<file path="src/rtl/imem_loader.sv">
// Boot-time instruction-memory loader: receives COUNT, COUNT big-endian words and an XOR
// checksum over a byte handshake, writes words from address 0 and releases CpuHold on success.
module imem_loader #(
    parameter int unsigned IM = 5,
    parameter int unsigned N  = 32
) (
    input  logic          clk,
    input  logic          Reset,
    input  logic [7:0]    ByteIn,
    input  logic          ByteValid,
    output logic          ByteReady,
    output logic          WrEn,
    output logic [IM-1:0] WrAddr,
    output logic [N-1:0]  WrData,
    output logic          CpuHold,
    output logic          Done,
    output logic          Error
);

    localparam int unsigned CW    = IM + 1;
    localparam int unsigned DEPTH = 2 ** IM;

    typedef enum logic [2:0] {
        S_IDLE  = 3'd0,
        S_LOAD  = 3'd1,
        S_CHECK = 3'd2,
        S_DONE  = 3'd3,
        S_ERR   = 3'd4
    } state_t;

    state_t        r_state;
    logic [CW-1:0] r_count;
    logic [CW-1:0] r_wcnt;
    logic [1:0]    r_bidx;
    logic [23:0]   r_asm;
    logic [7:0]    r_acc;
    logic          r_ready;
    logic          r_wren;
    logic [IM-1:0] r_wraddr;
    logic [N-1:0]  r_wrdata;
    logic          r_hold;
    logic          r_done;
    logic          r_err;

    logic          w_xfer;
    logic          w_bad_count;
    logic          w_last_word;

    assign w_xfer      = ByteValid & r_ready;
    assign w_bad_count = (ByteIn == 8'd0) || (32'(ByteIn) > DEPTH);
    assign w_last_word = (r_wcnt == (r_count - CW'(1)));

    // Single-process FSM; every output is a register.
    always_ff @(posedge clk) begin
        if (Reset) begin
            r_state  <= S_IDLE;
            r_count  <= '0;
            r_wcnt   <= '0;
            r_bidx   <= '0;
            r_asm    <= '0;
            r_acc    <= '0;
            r_ready  <= 1'b1;
            r_wren   <= 1'b0;
            r_wraddr <= '0;
            r_wrdata <= '0;
            r_hold   <= 1'b1;
            r_done   <= 1'b0;
            r_err    <= 1'b0;
        end else begin
            r_wren <= 1'b0;
            case (r_state)
                S_IDLE: begin
                    if (w_xfer) begin
                        if (w_bad_count) begin
                            r_state <= S_ERR;
                            r_ready <= 1'b0;
                            r_err   <= 1'b1;
                        end else begin
                            r_state <= S_LOAD;
                            r_count <= CW'(ByteIn);
                            r_wcnt  <= '0;
                            r_bidx  <= '0;
                            r_acc   <= '0;
                        end
                    end
                end
                S_LOAD: begin
                    if (w_xfer) begin
                        r_asm <= {r_asm[15:0], ByteIn};
                        r_acc <= r_acc ^ ByteIn;
                        if (r_bidx == 2'd3) begin
                            r_wrdata <= N'({r_asm, ByteIn});
                            r_wraddr <= r_wcnt[IM-1:0];
                            r_wren   <= 1'b1;
                            r_wcnt   <= r_wcnt + CW'(1);
                            r_bidx   <= '0;
                            if (w_last_word) begin
                                r_state <= S_CHECK;
                            end
                        end else begin
                            r_bidx <= r_bidx + 2'd1;
                        end
                    end
                end
                S_CHECK: begin
                    if (w_xfer) begin
                        r_ready <= 1'b0;
                        if (ByteIn == r_acc) begin
                            r_state <= S_DONE;
                            r_done  <= 1'b1;
                            r_hold  <= 1'b0;
                        end else begin
                            r_state <= S_ERR;
                            r_err   <= 1'b1;
                        end
                    end
                end
                S_DONE: begin
                    r_state <= S_DONE;
                end
                S_ERR: begin
                    r_state <= S_ERR;
                end
                default: begin
                    r_state <= S_ERR;
                    r_ready <= 1'b0;
                    r_err   <= 1'b1;
                end
            endcase
        end
    end

    assign ByteReady = r_ready;
    assign WrEn      = r_wren;
    assign WrAddr    = r_wraddr;
    assign WrData    = r_wrdata;
    assign CpuHold   = r_hold;
    assign Done      = r_done;
    assign Error     = r_err;

endmodule

</file>
<file path="config.mk">
export PLATFORM = asap7
export DESIGN_NAME = imem_loader
export DESIGN_NICKNAME = d
export VERILOG_FILES = /design/src/rtl/imem_loader.sv
export SDC_FILE = /design/constraint.sdc
export NUM_CORES = 1
export LEC_CHECK = 0
export BUFFER_PORTS_ARGS = -buffer_cell BUFx2_ASAP7_75t_R
export CAP_MARGIN = 15
export CORE_ASPECT_RATIO = 0.8
export CORE_MARGIN = 1
export CORE_UTILIZATION = 55
export CORNER = BC
export DETAILED_ROUTE_END_ITERATION = 7
export PLACE_DENSITY = 0.86
export SETUP_SLACK_MARGIN = 5.0
export SYNTH_ARGS = -nofsm -noshare
export SYNTH_HDL_FRONTEND = slang
export SYNTH_SLANG_ARGS = --single-unit
</file>
<file path="constraint.sdc">
# times in ps, capacitances in fF
create_clock -name clk -period 457 [get_ports clk]
set_input_delay 0 -clock clk [delete_from_list [all_inputs] [get_ports clk]]
set_output_delay 0 -clock clk [all_outputs]
set_load 1 [all_outputs]
</file>
==> results of run 1 <==
## sequential cells by signal, indices dropped and copies added, names as in the netlist
name / count
WrAddr: 5
WrEn: 1
ByteReady: 1
Done: 1
WrData: 32
r_wcnt: 6
r_bidx: 2
r_asm: 24
r_acc: 8
CpuHold: 1
Error: 1
r_state: 3
r_count: 6
## timing repair
action	4_1_cts	5_1_grt
endpoints found under the hold margin	40	1
hold buffers	32	1
setup endpoints to repair	0	0
## cells in the mapped netlist
| library cell | n |
|---|---|
| AOI221x1 | 1 |
| BUFx12f | 1 |
| OA31x2 | 1 |
| NAND2x1 | 52 |
| OR4x1 | 1 |
| AO21x1 | 33 |
| BUFx2 | 22 |
| OR5x1 | 1 |
| BUFx4f | 2 |
| AND3x1 | 9 |
| AO221x1 | 2 |
| INVx3 | 1 |
| AOI21x1 | 11 |
| OA21x2 | 8 |
| OA211x2 | 70 |
| DFFHQNx1 | 91 |
| NOR3x1 | 2 |
| BUFx3 | 6 |
| OR3x1 | 11 |
| XOR2x1 | 1 |
| AND2x4 | 3 |
| OAI21x1 | 4 |
| AO22x1 | 1 |
| AO32x1 | 1 |
| AND4x2 | 1 |
| AND5x1 | 4 |
| AOI211x1 | 11 |
| XOR2x2 | 10 |
| AND4x1 | 5 |
| AO31x2 | 2 |
| NAND3x1 | 1 |
| INVx2 | 1 |
| AND2x2 | 3 |
| XNOR2x2 | 5 |
| BUFx6f | 4 |
| INVx1 | 77 |
| NOR2x1 | 7 |
## area by class of cell
cell class | count | area (um2)
fillers | 516 | 39.1
multi-input cells | 261 | 29.0
flip-flops and latches | 91 | 26.5
repair buffers | 87 | 6.37
inverters | 79 | 3.50
well taps | 68 | 1.98
clock buffers | 13 | 1.82
clock inverters | 3 | 0.292
## cells by family (layout without fill, tap and decap cells)
group | Yosys count | count (layout) | synth area share, %
AO/OA/AOI/OAI | 145 | 145 | 27.3
buffers and inverters | 114 | 182 | 10.8
AND/OR/NAND/NOR | 100 | 100 | 15.1
flip-flops | 91 | 91 | 42.7
XOR/XNOR | 16 | 16 | 4.15
## per-stage QoR
| step | hold WS (ps) | cells |
|---|---|---|
| after floorplan | 4.62 | 466 |
| after global placement | 26.6 | 553 |
| after detailed placement | 27.2 | 553 |
| after CTS | 0.155 | 601 |
| after global routing | 1.85 | 602 |
| final | 2.51 | 602 |
## worst max-delay path, delay by kind of cell, from the launching register on
kind            cells  cell delay, ps
flops               1              62
compound gates      2              63
buf+inv             2              34
simple gates        2             126
## per-layer routing
metal / track usage, % / wire, um / up-vias
M1: - / - / 1702
M2: 21.1 / 439 / 2276
M3: 16.1 / 526 / 290
M4: 3.79 / 143 / 34
M5: 2.27 / 29 / 0
M6: 0 / 0 / 0
M7: 0 / 0 / -
## power breakdown
part | internal, mW | leakage, nW | switching [mW]
logic | 0.0508 | 30.2 | 0.0615
registers | 0.323 | 14.9 | 0.0163
clock network | 0.106 | 1.77 | 0.110
total | 0.480 | 46.9 | 0.188
## worst paths after layout
path,startpoint,end,slack [ps]
max,r_state[0],r_acc[0],162
min,Reset,CpuHold,3
max reg2reg,r_state[0],r_acc[0],162
min reg2reg,Done,Done,37
==> results.md, run 1 <==
- Status: finished clean
- Crit share post-route: between 60% and 70%
- Grt total ovfl: 0
- Fin. max-slew vios: 0
- Worst Setup End Kind: flop
- RSZ-0062 raised after global routing: false
- Critical-path top delay cell: AND3x1
- Min-Delay Path Class: input port to flop
- Die W: around 14 um
- Pwr Total: between 0.6 and 0.7 mW
- Top post-synthesis cells by area: DFFHQNx1 (43%), OA211x2 (13%), NAND2x1 (7.3%), INVx1 (5.4%), AO21x1 (4.6%)
- Total CTS buffers: 9
- Clk buf depth: 2
- Synth area leader: DFFHQNx1
- Leakage: approximately 47 nW
- Die Area: 160 um2
- Synthesized netlist net count: around 480
- CP required: 505 ps
- Final WS setup: between 150 and 200 ps
- H-tree depth: 3
- Final Cell Area: around 70 um2
- All-layer global routing usage: a little under 9%
- Slew @ Worst Pin: approximately 150 ps
- Die Ht: 11.5 um
- Seq/Total Area, Yosys: a little over two fifths
- Starting Density: approximately 57%
- Post-Syn Area per Cell: around 0.13 um2
- Final wirelength: between 1000 and 1500 um
- Reg2reg path depth: 6
- P per Cell Area: about 9600 nW/um2
- Maximum VDD drop: 2.82 mV
- GPL Wtd Cong: 0.561
- Distinct cells, synth: 37
- Final hold viol count: 0
- Root Driver: BUFx4
- Postcts setup bufs: 0
- Fin util: approximately 64%
- Vias in the first global route: ~3.9k
- CP Cell Sequence: INVx2 -> AND3x1 -> AND2x4 -> AO21x1 -> AOI211x1 -> BUFx2
- Largest net degree at the start of global routing: 74
- Buffers added on ports: 52
- FF+latch count, synth: 91
- Post-synth top area share: a little over two fifths
- Nets: 540
- Clock sink count: slightly above 90
- Average via count per standard cell: roughly 7.1
- Core box area: around 110 um2
- Post-Syn Instances: between 400 and 500
- First-pass GRT wire length: about 1800 um
- Setup-failing EPs final: 0
- Worst slack at placement: between 150 and 200 ps
- Max stage delay on crit path: between 70 and 80 ps
- Row count: 34
- DR WL/cell: 1.89 um
- Nature of the critical path startpoint: flop
- TNS Setup: 0 ps
- Clock latency on the worst-skew pair: roughly 50 ps
- I/O pin total: 53
- Minimum clock period: 295 ps
- Share of layout cells above drive strength 1: 39.0%
- Kind of critical path: flop to flop
- CP Data Arrival Time: around 340 ps
- CTS tree: built
- Fmax: between 3 and 4 GHz
- PostCTS Resize Cnt: 0
- Detailed placer's ending HPWL: 738 um
- Clock Skew: roughly 3.4 ps
- Area grow syn2layout: 11.7%
- Slew headroom: 53.1%
- Antenna diodes: 0
- Remaining DRCs: 0
- Initial drt markers: roughly 130
- Hold depth: 4
- Via Count: 4302
- Crit path max fanout: 29
- Most common cell after layout, fill and taps aside: DFFHQNx1
- Post-Syn Area: 62.2 um2
- Antenna Violating Nets Remaining: 0
- Clock-pin slew on the worst setup and hold paths: around 20 ps
- Placed Area: roughly 65 um2
- Max-Cap Viols: 0
- Yosys warns: 1
- Initial DRT Pass Iterations: 4
- Most frequent cells in the layout: DFFHQNx1 (91), BUFx2 (85), INVx1 (77)
Note: power is estimated with default switching activity, not from simulation.
==> run 2, diff against run 1 <==
==> constraint.sdc (replaced) <==
# times in ps, capacitances in fF
create_clock -name clk -period 290 [get_ports clk]
set_input_delay 0 -clock clk [delete_from_list [all_inputs] [get_ports clk]]
set_output_delay 0 -clock clk [all_outputs]
set_load 1 [all_outputs]
==> run 2 against run 1 <==
  * First-iteration DRC count shrank 43%
  * Core utilization shrank 0.26 points
  * Via count shrank 1.4%
  * Final cell count shrank 0.33%
  * Power grew 53%
  * Worst hold slack lost 1.6 ps
  * Critical path type unchanged
  * Clock power grew 42%
  * Critical endpoint is now r_acc[2]
  * Cell area shrank 0.40%
  * Sequential power grew 57%
  * Global-route usage shrank 0.21 points
  * Register-to-register slack lost 130 ps
==> results.md, run 2 (synthesis gave the netlist of run 1 again) <==
- Clock Skew: 3.25 ps (-0.113 ps)
- Largest net degree at the start of global routing: 46 (-38%)
- CP required: 338 ps (-167 ps)
- P per Cell Area: 14700 nW/um2 (+53%)
- Postcts setup bufs: 0 (unchanged)
- Clock-pin slew on the worst setup and hold paths: 20 ps (about the same)
- Fin. max-slew vios: 0 (unchanged)
- RSZ-0062 raised after global routing: false
- CTS tree: built
- Clk buf depth: 2 (unchanged)
- Switching part of the total: 27.8% (-0.31 points)
- Crit share post-route: 89.8% (+25 points)
- Average via count per standard cell: 7.07 (-1.0%)
- Initial drt markers: 77 (-43%)
- Remaining DRCs: 0 (unchanged)
- Leakage: 46.6 nW (-0.64%)
- Min-Delay Path Class: input port to flop
- M2 wire length: 462 um (+5.2%)
- Antenna Violating Nets Remaining: 0 (unchanged)
- Nets: 538 (-0.37%)
- Grt total ovfl: 0 (unchanged)
- PostCTS Resize Cnt: 0 (unchanged)
- All-layer global routing usage: 8.57% (-0.21 points)
- Pwr Total: 1.02 mW (+53%)
- Crit path max fanout: 29 (unchanged)
- Row count: 34 (unchanged)
- Logic gate share of total power: 17.5% (+0.7 points)
- Share of layout cells above drive strength 1: 38.7% (-0.23 points)
- Minimum clock period: 260 ps (-35.0 ps)
- Psw: 0.283 mW (+51%)
- CP Cell Sequence: INVx2 -> AND3x1 -> AND2x4 -> AO21x1 -> AOI211x1 -> BUFx2
- Buffers added on ports: 52 (unchanged)
- Antenna diodes: 0 (unchanged)
- Via Count: 4243 (-1.4%)
- Final hold viol count: 0 (unchanged)
- Worst Setup End Kind: flop
- Setup-failing EPs final: 0 (unchanged)
- Hold buffer count at CTS: 27 (-16%)
- Slew headroom: 65.3% (+12 points)
- M4 routed WL: 116 um (-19%)
- Nature of the critical path startpoint: flop
- Detailed placer's ending HPWL: 760 um (+3.0%)
- Max stage delay on crit path: 62 ps (-16 ps)
- Most frequent cells in the layout: DFFHQNx1 (91), BUFx2 (80), INVx1 (77)
- Critical-path top delay cell: DFFHQNx1
- Clock sink count: 91 (unchanged)
- Die Area: 160 um2 (unchanged)
- Die W: 13.9 um (unchanged)
- Clock latency on the worst-skew pair: 48 ps (about the same)
- Vias in the first global route: 3899 (-1.1%)
- Number of flip-flops under the largest register name: 32 (unchanged)
- Die Ht: 11.5 um (unchanged)
- Kind of critical path: flop to flop
- Int Pwr: 0.737 mW (+53%)
- Fmax: 3.84 GHz (+13%)
- CP Data Arrival Time: 308 ps (-35 ps)
- Slew @ Worst Pin: 111 ps (-39.2 ps)
- DR WL/cell: 1.87 um (-1.2%)
- Starting Density: 57.3% (unchanged)
- Total CTS buffers: 9 (unchanged)
- I/O pin total: 53 (unchanged)
- Maximum VDD drop: 3.86 mV (+37%)
- TNS Setup: 0 ps (unchanged)
- Initial DRT Pass Iterations: 4 (unchanged)
- Most common cell after layout, fill and taps aside: DFFHQNx1
- Core box area: 109 um2 (unchanged)
- Root Driver: BUFx4
- Clock network power share: 30.1% (-2.3 points)
- Max-Cap Viols: 0 (unchanged)
- First-pass GRT wire length: 1810 um (-1.3%)
- Final wirelength: 1120 um (-1.5%)
- GPL Wtd Cong: 0.574 (+2.3%)
- Reg power frac: 52.5% (+1.7 points)
- Area grow syn2layout: 11.2%
- M3 wire len: 517 um (-1.7%)
- Status: finished clean
- H-tree depth: 3 (unchanged)
## run 2: cell count changes in the layout (fill, tap and decap cells not counted)
cell	change
BUFx12	+1
BUFx2	-5
BUFx24	-1
BUFx3	+3
BUFx6f	+1
INVx6	-1
## run 2: path summary, 6_finish.rpt
check / start / endpoint / slack, ps / cells past startpoint
hold / removal: ByteIn[6] / WrData[6] / 1 / 4
setup / recovery: r_state[0] / r_acc[2] / 30 / 6
hold reg to reg: Done / Done / 37 / 1
setup reg to reg: r_state[0] / r_acc[2] / 30 / 6
## run 2: cell type report
cell class | count | area [um2]
flip-flops and latches | 91 | 26.5
clock inverters | 2 | 0.175
repair buffers | 85 | 6.34
multi-input cells | 261 | 29.0
clock buffers | 14 | 1.69
fillers | 542 | 39.4
well taps | 68 | 1.98
inverters | 79 | 3.50
## run 2: worst max-delay path, delay by kind of cell, from the launching register on
family	cells	cell delay [ps]
buf+inv	2	32
flops	1	62
compound gates	2	60
simple gates	2	95
## run 2: power by group through the flow
stage               clock network (mW)  registers, mW  logic, mW
floorplan                            0          0.545      0.168
global placement                     0          0.554      0.166
detailed placement                   0          0.555      0.169
CTS                              0.308          0.535      0.177
global route                     0.321          0.537      0.185
finish                           0.307          0.535      0.178
## run 2: metrics by stage
step	hold WS (ps)	instances	worst slack (ps)	area (um2)	util [%]
floorplan	4.62	466	104	62.2	-
global placement	26.8	557	47.9	65.3	60.2
detailed placement	27.3	557	42.0	65.3	60.2
CTS	0.0665	600	36.4	69.2	63.7
global route	0.177	600	25.0	69.2	63.7
finish	0.960	600	29.7	69.2	63.7
## run 2: layer usage
layer | GRT usage, % | vias up | share of wire [%]
M1 | - | 1699 | -
M2 | 21.0 | 2273 | 41
M3 | 16.1 | 235 | 46
M4 | 3.04 | 36 | 10
M5 | 1.89 | 0 | 2.1
M6 | 0 | 0 | 0
M7 | 0 | - | 0
==> run 3, diff against run 2 <==
--- a/config.mk
+++ b/config.mk
@@ -13,6 +13,7 @@
 export CORNER = BC
 export DETAILED_ROUTE_END_ITERATION = 7
 export PLACE_DENSITY = 0.86
+export RECOVER_POWER = 100
 export SETUP_SLACK_MARGIN = 5.0
 export SYNTH_ARGS = -nofsm -noshare
 export SYNTH_HDL_FRONTEND = slang
==> run 3 against run 2 <==
  * Highest routed layer unchanged
  * Final cell count did not move
  * Global-route usage is the same
  * Non-clock buffer count is the same
  * Cell area down 0.30%
  * Routed wire length decreased by 0.36%
  * Via count rose by 0.68%
  * Clock skew increased by 0.28 ps
  * Die area is the same
  * First-iteration DRC count fell by 5.2%
  * Worst hold slack better by 0.23 ps
  * Clock power about the same
  * Power down 0.26%
==> results.md, run 3 (synthesis gave the netlist of run 1 again) <==
- Status: finished clean
- Share of layout cells above drive strength 1: 38.3% (-0.38 points)
- Worst slack at placement: 42.0 ps (unchanged)
- CP Data Arrival Time: 314 ps (+6 ps)
- Fill count: 545 (+0.55%)
- Cell Count, Final, Fillers Out: 600 (unchanged)
- Buffers added on ports: 52 (unchanged)
- Largest net degree at the start of global routing: 46 (unchanged)
- Kind of critical path: flop to flop
- Detailed placer's ending HPWL: 760 um (unchanged)
- Clock latency on the worst-skew pair: 48 ps (about the same)
- Crit share post-route: 94.8% (+5.0 points)
- Int Pwr: 0.735 mW (-0.20%)
- CP required: 329 ps (-9 ps)
- CTS tree: built
- Most frequent cells in the layout: DFFHQNx1 (91), BUFx2 (83), INVx1 (78)
- Vias in the first global route: 3899 (unchanged)
- Leakage: 46.3 nW (-0.70%)
- Fmax: 3.64 GHz (-5.3%)
- Maximum VDD drop: 3.84 mV (-0.71%)
- Final hold viol count: 0 (unchanged)
- Initial DRT Pass Iterations: 4 (unchanged)
- TNS Setup: 0 ps (unchanged)
- Total CTS buffers: 9 (unchanged)
- First-pass GRT wire length: 1810 um (unchanged)
- Minimum clock period: 275 ps (+14.4 ps)
- Most common cell after layout, fill and taps aside: DFFHQNx1
- Row count: 34 (unchanged)
- Via Count: 4272 (+0.68%)
- Clock-pin slew on the worst setup and hold paths: 20 ps (about the same)
- Clock network power share: 30.1% (about the same)
- Average via count per standard cell: 7.12 (+0.68%)
- Nets: 538 (unchanged)
- Nature of the critical path startpoint: flop
- Die W: 13.9 um (unchanged)
- Switching part of the total: 27.7% (-0.046 points)
- Die Area: 160 um2 (unchanged)
- Crit path max fanout: 45 (+55%)
- Antenna Violating Nets Remaining: 0 (unchanged)
- Slew headroom: 45.7% (-20 points)
- DR WL/cell: 1.86 um (-0.36%)
- Final WS setup: 15.2 ps (-14.4 ps)
- Setup-failing EPs final: 0 (unchanged)
- Dpl cells: 557 (unchanged)
- Fin. max-slew vios: 0 (unchanged)
- P per Cell Area: 14800 nW/um2 (about the same)
- Clock Skew: 3.54 ps (+0.285 ps)
- Placed Area: 65.3 um2 (unchanged)
- Flop2flop setup slack: 15 ps (-14 ps)
- Area grow syn2layout: 10.9%
- I/O pin total: 53 (unchanged)
- Slew @ Worst Pin: 174 ps (+62.8 ps)
- GPL Wtd Cong: 0.574 (unchanged)
- Die Ht: 11.5 um (unchanged)
- Core box area: 109 um2 (unchanged)
- Clk buf depth: 2 (unchanged)
- Worst Setup End Kind: flop
- All-layer global routing usage: 8.57% (unchanged)
- Psw: 0.282 mW (-0.42%)
- Starting Density: 57.3% (unchanged)
- Final Cell Area: 69.0 um2 (-0.30%)
- Final wirelength: 1120 um (-0.36%)
- Clock sink count: 91 (unchanged)
- H-tree depth: 3 (unchanged)
- Root Driver: BUFx4
- Reg power frac: 52.5% (about the same)
- RSZ-0062 raised after global routing: false
- Initial drt markers: 73 (-5.2%)
- Grt total ovfl: 0 (unchanged)
- Remaining DRCs: 0 (unchanged)
- Number of flip-flops under the largest register name: 32 (unchanged)
- Max-Cap Viols: 0 (unchanged)
- Logic gate share of total power: 17.3% (-0.2 points)
- Hold slack: 1.19 ps (+0.227 ps)
- Antenna diodes: 0 (unchanged)
- Min-Delay Path Class: input port to flop
- PostCTS Resize Cnt: 0 (unchanged)
run 3: area by class of cell:
| class | count | area, um2 | share of cell area, % |
|---|---|---|---|
| Timing Repair Buffer | 85 | 6.30 | 9.13 |
| Inverter | 79 | 3.47 | 5.03 |
| Clock inverter | 2 | 0.175 | 0.254 |
| Tap cell | 68 | 1.98 | 2.87 |
| Clock buffer | 14 | 1.69 | 2.45 |
| Sequential cell | 91 | 26.5 | 38.5 |
| Multi-Input combinational cell | 261 | 28.8 | 41.8 |
run 3: power by group through the flow:
stage | sequential, mW | clock, mW | combinational, mW
floorplan | 0.545 | 0 | 0.168
global placement | 0.554 | 0 | 0.166
detailed placement | 0.555 | 0 | 0.169
CTS | 0.535 | 0.308 | 0.177
global route | 0.536 | 0.321 | 0.183
finish | 0.535 | 0.307 | 0.176
run 3: stage by stage:
stage	utilization, %	power [mW]
3_5_place_dp	60.2	0.723
3_3_place_gp	60.2	0.720
6_report	63.5	1.02
5_1_grt	63.5	1.04
4_1_cts	63.7	1.02
2_1_floorplan	-	0.713
run 3: final timing paths:
path / from / to / cells after the start
hold reg to reg: Done / Done / 1
setup reg to reg: r_state[0] / WrAddr[0] / 5
hold / removal: ByteIn[6] / WrData[6] / 4
setup / recovery: r_state[0] / WrAddr[0] / 5
run 3: per-layer routing:
metal  vias to the layer above  GRT usage (%)  wire length, um  share of wire (%)
M7                           -              0                0                  0
M6                           0              0                0                  0
M5                           0           1.89               24                2.1
M4                          34           3.04              127                 11
M3                         250           16.1              515                 46
M2                        2289           21.0              449                 40
M1                        1699              -                -                  -
run 3: timing repair:
item	CTS	global route
setup buffers	0	0
hold endpoints to repair	40	0
hold buffers	27	0
run 3: critical path, stage by stage (launching register included):
cell and delay, ps:
DFFHQNx1 64, INVx2 12, AND3x1 39, AND2x2 59, NAND2x1 34, OA211x2 25
